--- config.mk ---
export PLATFORM = ihp-sg13g2
export DESIGN_NAME = ntt_engine
export DESIGN_NICKNAME = d
export VERILOG_FILES = /design/src/rtl/ntt_pkg.sv /design/src/rtl/ntt_butterfly.sv /design/src/rtl/ntt_engine.sv
export SDC_FILE = /design/constraint.sdc
export NUM_CORES = 2
export LEC_CHECK = 0
export BUFFER_PORTS_ARGS = -buffer_cell sg13g2_buf_1
export CAP_MARGIN = 25
export CORE_MARGIN = 18
export CORE_UTILIZATION = 40
export DETAILED_ROUTE_END_ITERATION = 6
export PLACE_DENSITY = 0.63
export SETUP_SLACK_MARGIN = 0.5
export SYNTH_ARGS = -nofsm -noshare
export SYNTH_HDL_FRONTEND = slang
export SYNTH_HIERARCHICAL = 1
export SYNTH_SLANG_ARGS = --single-unit
--- constraint.sdc ---
create_clock -name clk -period 52.6 [get_ports clk]
set_input_delay 13.15 -clock clk [delete_from_list [all_inputs] [get_ports clk]]
set_output_delay 13.15 -clock clk [all_outputs]
set_load 0.02 [all_outputs]
--- src/rtl/ntt_pkg.sv ---
// ntt_pkg: shared state encoding, default sizing constants and the
// bit-reversal helper used when loading coefficients.
package ntt_pkg;

   localparam int NTT_W = 16;
   localparam int NTT_N = 8;
   localparam int NTT_Q = 17;

   typedef enum logic [2:0] {
      ST_IDLE   = 3'd0,
      ST_LOAD   = 3'd1,
      ST_PREP   = 3'd2,
      ST_BFLY   = 3'd3,
      ST_SCALE  = 3'd4,
      ST_UNLOAD = 3'd5
   } ntt_state_e;

   // Reverse the low 'bits' bits of k; upper bits of the result stay zero.
   function automatic logic [7:0] bitrev(input logic [7:0] k, input int bits);
      logic [7:0] r;
      r = 8'd0;
      for (int i = 0; i < bits; i++) begin
         r[bits - 1 - i] = k[i];
      end
      return r;
   endfunction

endpackage

--- src/rtl/ntt_butterfly.sv ---
// ntt_butterfly: combinational modular butterfly.
//   t = w*b mod Q, a_new = (a+t) mod Q, b_new = (a-t+Q) mod Q.
// Operands must already be below Q. With a = 0 the block is a plain
// modular multiplier (a_new = w*b mod Q), which the engine relies on.
module ntt_butterfly #(
   parameter int W = 16,
   parameter int Q = 17
) (
   input  logic [W-1:0] a,
   input  logic [W-1:0] b,
   input  logic [W-1:0] w,
   output logic [W-1:0] a_new,
   output logic [W-1:0] b_new
);

   logic [2*W-1:0] prod_s;
   logic [W-1:0]   t_s;
   logic [W:0]     sum_s;
   logic [W:0]     dif_s;

   // Full-width product, reduction, then single-subtract correction of sum/difference.
   always_comb begin
      prod_s = {{W{1'b0}}, b} * {{W{1'b0}}, w};
      t_s    = W'(prod_s % (2*W)'(Q));
      sum_s  = {1'b0, a} + {1'b0, t_s};
      dif_s  = {1'b0, a} + (W+1)'(Q) - {1'b0, t_s};
      if (sum_s >= (W+1)'(Q)) begin
         a_new = W'(sum_s - (W+1)'(Q));
      end else begin
         a_new = W'(sum_s);
      end
      if (dif_s >= (W+1)'(Q)) begin
         b_new = W'(dif_s - (W+1)'(Q));
      end else begin
         b_new = W'(dif_s);
      end
   end

endmodule

--- src/rtl/ntt_engine.sv ---
// ntt_engine: in-place iterative Cooley-Tukey number-theoretic transform.
// Coefficients are loaded in bit-reversed order, a stage-root table is built
// by repeated squaring, butterflies run one per cycle, and results stream out
// in natural order with valid/ready handshakes.
// Optional inverse transform (inv port, ROOT_INV, N_INV scaling, SCALE state)
// is compiled in when the macro NTT_INVERSE_EN is defined.
module ntt_engine
   import ntt_pkg::*;
#(
   parameter int W        = NTT_W,
   parameter int N        = NTT_N,
   parameter int Q        = NTT_Q,
   parameter int ROOT     = 2,
   parameter int ROOT_INV = 9,
   parameter int N_INV    = 15
) (
   input  logic         clk,
   input  logic         rst,
   input  logic         start,
`ifdef NTT_INVERSE_EN
   input  logic         inv,
`endif
   input  logic         in_valid,
   input  logic [W-1:0] in_data,
   output logic         in_ready,
   output logic         out_valid,
   output logic [W-1:0] out_data,
   input  logic         out_ready,
   output logic         busy,
   output logic         done,
   output logic [15:0]  cycles
);

   localparam int LOGN = $clog2(N);
   localparam int AW   = LOGN;
   localparam int SW   = (LOGN > 1) ? $clog2(LOGN) : 1;

   ntt_state_e    state_r, next_s;
   logic [AW-1:0] cnt_r;
   logic [SW-1:0] stage_r;
   logic [W-1:0]  w_r, prev_r;
   logic [W-1:0]  tab_r [LOGN];
   logic [W-1:0]  mem_r [N];
   logic [15:0]   cyc_r, cycles_r;
`ifdef NTT_INVERSE_EN
   logic          inv_r;
`else
   logic          unused_inv_s;
`endif

   logic          cnt_last_n_s, cnt_last_prep_s, cnt_last_half_s, stage_last_s;
   logic [AW-1:0] jmask_s, jj_s, idx_a_s, idx_b_s, ld_idx_s;
   logic [SW-1:0] ptab_idx_s;
   logic [W-1:0]  w_cur_s, root_s, sq_s, ld_val_s;
   logic [W-1:0]  bf_a_in_s, bf_b_in_s, bf_w_in_s, bf_a_out_s, bf_b_out_s;
   logic [W-1:0]  ax_b_in_s, ax_w_in_s, ax_a_out_s, ax_b_unused_s;

`ifndef NTT_INVERSE_EN
   // Inverse-only parameters have no function in a forward-only build.
   assign unused_inv_s = (ROOT_INV == 32'sd0) ^ (N_INV == 32'sd0);
`endif

   // Counter terminal flags, butterfly addressing and load address/value.
   always_comb begin
      cnt_last_n_s    = (cnt_r == AW'(N - 1));
      cnt_last_prep_s = (cnt_r == AW'(LOGN - 1));
      cnt_last_half_s = (cnt_r == AW'(N / 2 - 1));
      stage_last_s    = (stage_r == SW'(LOGN - 1));
      jmask_s         = (AW'(1'b1) << stage_r) - AW'(1'b1);
      jj_s            = cnt_r & jmask_s;
      idx_a_s         = ((cnt_r & ~jmask_s) << 1) | jj_s;
      idx_b_s         = idx_a_s | (AW'(1'b1) << stage_r);
      ld_idx_s        = AW'(bitrev(8'(cnt_r), LOGN));
      ld_val_s        = in_data % W'(Q);
      ptab_idx_s      = SW'(LOGN - 1) - SW'(cnt_r);
      if (jj_s == {AW{1'b0}}) begin
         w_cur_s = W'(1'b1);
      end else begin
         w_cur_s = w_r;
      end
`ifdef NTT_INVERSE_EN
      if (inv_r) begin
         root_s = W'(ROOT_INV);
      end else begin
         root_s = W'(ROOT);
      end
`else
      root_s = W'(ROOT);
`endif
      if (cnt_r == {AW{1'b0}}) begin
         sq_s = root_s;
      end else begin
         sq_s = ax_a_out_s;
      end
   end

   // Data butterfly operands; in SCALE it becomes a multiply by N^-1.
   always_comb begin
      bf_a_in_s = mem_r[idx_a_s];
      bf_b_in_s = mem_r[idx_b_s];
      bf_w_in_s = w_cur_s;
`ifdef NTT_INVERSE_EN
      if (state_r == ST_SCALE) begin
         bf_a_in_s = {W{1'b0}};
         bf_b_in_s = mem_r[cnt_r];
         bf_w_in_s = W'(N_INV);
      end else begin
         bf_a_in_s = mem_r[idx_a_s];
      end
`endif
   end

   // Auxiliary multiplier: root squaring in PREP, twiddle advance in BFLY.
   always_comb begin
      if (state_r == ST_PREP) begin
         ax_b_in_s = prev_r;
         ax_w_in_s = prev_r;
      end else begin
         ax_b_in_s = w_cur_s;
         ax_w_in_s = tab_r[stage_r];
      end
   end

   ntt_butterfly #(.W(W), .Q(Q)) u_bfly (
      .a     (bf_a_in_s),
      .b     (bf_b_in_s),
      .w     (bf_w_in_s),
      .a_new (bf_a_out_s),
      .b_new (bf_b_out_s)
   );

   ntt_butterfly #(.W(W), .Q(Q)) u_aux (
      .a     ({W{1'b0}}),
      .b     (ax_b_in_s),
      .w     (ax_w_in_s),
      .a_new (ax_a_out_s),
      .b_new (ax_b_unused_s)
   );

   // State register.
   always_ff @(posedge clk or negedge rst) begin
      if (!rst) begin
         state_r <= ST_IDLE;
      end else begin
         state_r <= next_s;
      end
   end

   // Next-state logic; start is only looked at in IDLE.
   always_comb begin
      next_s = state_r;
      case (state_r)
         ST_IDLE: begin
            if (start) next_s = ST_LOAD;
            else       next_s = ST_IDLE;
         end
         ST_LOAD: begin
            if (in_valid && cnt_last_n_s) next_s = ST_PREP;
            else                          next_s = ST_LOAD;
         end
         ST_PREP: begin
            if (cnt_last_prep_s) next_s = ST_BFLY;
            else                 next_s = ST_PREP;
         end
         ST_BFLY: begin
            if (cnt_last_half_s && stage_last_s) begin
`ifdef NTT_INVERSE_EN
               if (inv_r) next_s = ST_SCALE;
               else       next_s = ST_UNLOAD;
`else
               next_s = ST_UNLOAD;
`endif
            end else begin
               next_s = ST_BFLY;
            end
         end
`ifdef NTT_INVERSE_EN
         ST_SCALE: begin
            if (cnt_last_n_s) next_s = ST_UNLOAD;
            else              next_s = ST_SCALE;
         end
`endif
         ST_UNLOAD: begin
            if (out_ready && cnt_last_n_s) next_s = ST_IDLE;
            else                           next_s = ST_UNLOAD;
         end
         default: next_s = ST_IDLE;
      endcase
   end

   // Datapath: counters, coefficient memory, root table and cycle accounting.
   always_ff @(posedge clk or negedge rst) begin
      if (!rst) begin
         cnt_r    <= {AW{1'b0}};
         stage_r  <= {SW{1'b0}};
         w_r      <= {W{1'b0}};
         prev_r   <= {W{1'b0}};
         cyc_r    <= 16'd0;
         cycles_r <= 16'd0;
`ifdef NTT_INVERSE_EN
         inv_r    <= 1'b0;
`endif
         for (int i = 0; i < LOGN; i++) tab_r[i] <= {W{1'b0}};
         for (int i = 0; i < N; i++)    mem_r[i] <= {W{1'b0}};
      end else begin
         case (state_r)
            ST_IDLE: begin
               cnt_r   <= {AW{1'b0}};
               stage_r <= {SW{1'b0}};
               cyc_r   <= 16'd0;
`ifdef NTT_INVERSE_EN
               if (start) inv_r <= inv;
`endif
            end
            ST_LOAD: begin
               if (in_valid) begin
                  mem_r[ld_idx_s] <= ld_val_s;
                  cnt_r <= cnt_last_n_s ? {AW{1'b0}} : cnt_r + AW'(1'b1);
               end
            end
            ST_PREP: begin
               tab_r[ptab_idx_s] <= sq_s;
               prev_r <= sq_s;
               cyc_r  <= cyc_r + 16'd1;
               cnt_r  <= cnt_last_prep_s ? {AW{1'b0}} : cnt_r + AW'(1'b1);
            end
            ST_BFLY: begin
               mem_r[idx_a_s] <= bf_a_out_s;
               mem_r[idx_b_s] <= bf_b_out_s;
               w_r   <= ax_a_out_s;
               cyc_r <= cyc_r + 16'd1;
               if (cnt_last_half_s) begin
                  cnt_r   <= {AW{1'b0}};
                  stage_r <= stage_last_s ? {SW{1'b0}} : stage_r + SW'(1'b1);
               end else begin
                  cnt_r <= cnt_r + AW'(1'b1);
               end
            end
`ifdef NTT_INVERSE_EN
            ST_SCALE: begin
               mem_r[cnt_r] <= bf_a_out_s;
               cyc_r <= cyc_r + 16'd1;
               cnt_r <= cnt_last_n_s ? {AW{1'b0}} : cnt_r + AW'(1'b1);
            end
`endif
            ST_UNLOAD: begin
               if (out_ready) begin
                  cnt_r <= cnt_last_n_s ? {AW{1'b0}} : cnt_r + AW'(1'b1);
               end
            end
            default: cnt_r <= {AW{1'b0}};
         endcase
         if ((state_r != ST_UNLOAD) && (next_s == ST_UNLOAD)) begin
            cycles_r <= cyc_r + 16'd1;
         end
      end
   end

   // Output decode from the state register; done marks the final accepted word.
   always_comb begin
      in_ready  = (state_r == ST_LOAD);
      out_valid = (state_r == ST_UNLOAD);
      busy      = (state_r != ST_IDLE);
      done      = (state_r == ST_UNLOAD) && out_ready && cnt_last_n_s;
      cycles    = cycles_r;
      if (state_r == ST_UNLOAD) begin
         out_data = mem_r[cnt_r];
      end else begin
         out_data = {W{1'b0}};
      end
   end

endmodule

==> metrics <==
RSZ-0062 raised after global routing=false; Via density=7.022; status=complete, no violations; TritonCTS clock tree=done; mean area per synthesized cell=11.79 um^2; Metal3 WL=104500 um; maximum buffer depth of the clock tree=3; r2r worst-path depth=106; clock sinks=248; CTS buffer count=40; Metal2 Usage GRT=21.22%; WL final=237600 um; synth warn=5; Final Hold Fails=0; dpl hpwl=194200 um; Resize count post-CTS=0; Ports=57; tap cells=0; global-route wire length before repair=377900 um; die height=574.8 um; Core Area=289100 um^2; post-route ant nets=0; Remaining DRCs=0; CP max stage delay=0.14 ns; Netlist Area Pre-Place=116100 um^2; slew at the pin closest to its max-slew limit=0.9153 ns; Synth-to-Final Area Change=-9.914%; CP Class=in -> out; Metal2 WL=117600 um; iteration-0 DRC count of the detailed router=4102; DR pass1 iterations=5; die footprint=330400 um^2; crit end category=output port; Tot GR Track Use=8.814%; highest-delay cell along the critical path=and3_1; GPL Wtd Cong=0.5363; share of cells above drive strength 1=6.496%; setup TNS=0 ns; Max-Cap Viols=0; GR peak layer=Metal2; DR WL/cell=25.81 um; CP Data Required Time=39.45 ns; WHS=0.2808 ns; FMAX=0.03746 GHz; relative slew slack=63.49%; Die W=574.8 um; Initial Utilization=40.17%; WP data arrival=13.54 ns; WL Metal4=14490 um; period utilisation layout=50.75%; crit path max fanout=4; vias in the first global route=61240; Worst path most repeated cell=buf_1; pins over their fanout limit=0; min Tclk post-route=26.69 ns; Worst-path clk slew=0.02 ns; Mapped Cells=9850; post-layout util=36.19%; Row Count=142; # port buffers=56; startpoint types=primary input; Post-CTS Setup Inserts=0; final setup vio count=0; Fin Clk Skew=0.007803 ns; GR Metal3 Demand/Resource=14.26%; CTS Hold Bufs=0; CTS root buf=buf_16; grt Metal4 use=0.3371%; Pins Over Slew Limit=0; Worst-Skew Late Latency=0.27 ns; Worst Hold Class=reg -> reg; H-tree Lvls=3; initial antenna violation count=0; critical-path cell list=buf_1, and3_1, buf_1; via count=64640; grt ovf=0; Nets=9227; largest net degree at the start of global routing=9; Hold Crit Depth=2
-- flip-flops by register name, summed over array words and instances (netlist names) --
name	cells
cnt_r	3
cyc_r	16
cycles	16
mem_r	128
prev_r	16
stage_r	2
state_r	3
tab_r	48
w_r	16
-- area by class of cell --
type	instances	area, um^2
Fill cell	19380	184500
Clock buffer	41	1860
Inverter	309	1789
Sequential cell	248	12150
Antenna cell	1	5.443
Multi-Input combinational cell	7948	84030
Tie cell	18	130.6
Timing Repair Buffer	641	4652
-- per-stage QoR --
stage / cell area, um^2 / setup WS, ns / cells
2_1_floorplan: 116300 / 26.15 / 9867
3_3_place_gp: 102800 / 25.89 / 9164
3_5_place_dp: 102800 / 25.91 / 9164
4_1_cts: 104600 / 25.91 / 9205
5_1_grt: 104600 / 25.88 / 9205
6_report: 104600 / 25.91 / 9206
-- per-layer routing --
metal   up-vias  share of wire (%)
Metal2    29700                 50
Metal4      103                6.1
Metal5        -               0.43
Metal3     2449                 44
Metal1    32390                  -
-- path summary, 6_finish.rpt --
kind                                         from                    end  slack [ns]
max                                     out_ready                   done       25.91
min reg2reg                 tab_r[44]$_DFFE_PN0P_  tab_r[44]$_DFFE_PN0P_        0.28
min                         tab_r[44]$_DFFE_PN0P_  tab_r[44]$_DFFE_PN0P_        0.28
max reg2reg                stage_r[1]$_DFFE_PN0P_  mem_r[35]$_DFFE_PN0P_       29.43
max in group asynchronous                     rst  mem_r[76]$_DFFE_PN0P_       37.88
min in group asynchronous                     rst   state_r[2]$_DFF_PN0_       13.20
-- cells in the final DEF, fill, tap and decap left out, drive strengths merged --
master	instances
nand4	183
or2	227
and2	344
nor2	712
nor3	289
and4	50
nand3b	51
mux4	32
buf	682
inv	309
and3	114
a21oi	679
a21o	292
nor2b	143
mux2	210
nand2	1306
or4	40
xor2	287
antennanp	1
a221oi	233
tielo	18
nand2b	190
xnor2	745
or3	79
nand3	328
dfrbpq	248
nor4	124
o21ai	869
a22oi	421
-- critical path: cells and delay by family --
family | cells | cell delay, ns
buffers and inverters | 2 | 0.26
and+or+nand+nor | 1 | 0.14
Power is left out: the tool's default activity adds up to more than one toggle a clock period on the data nets, which glitch-free logic cannot reach.
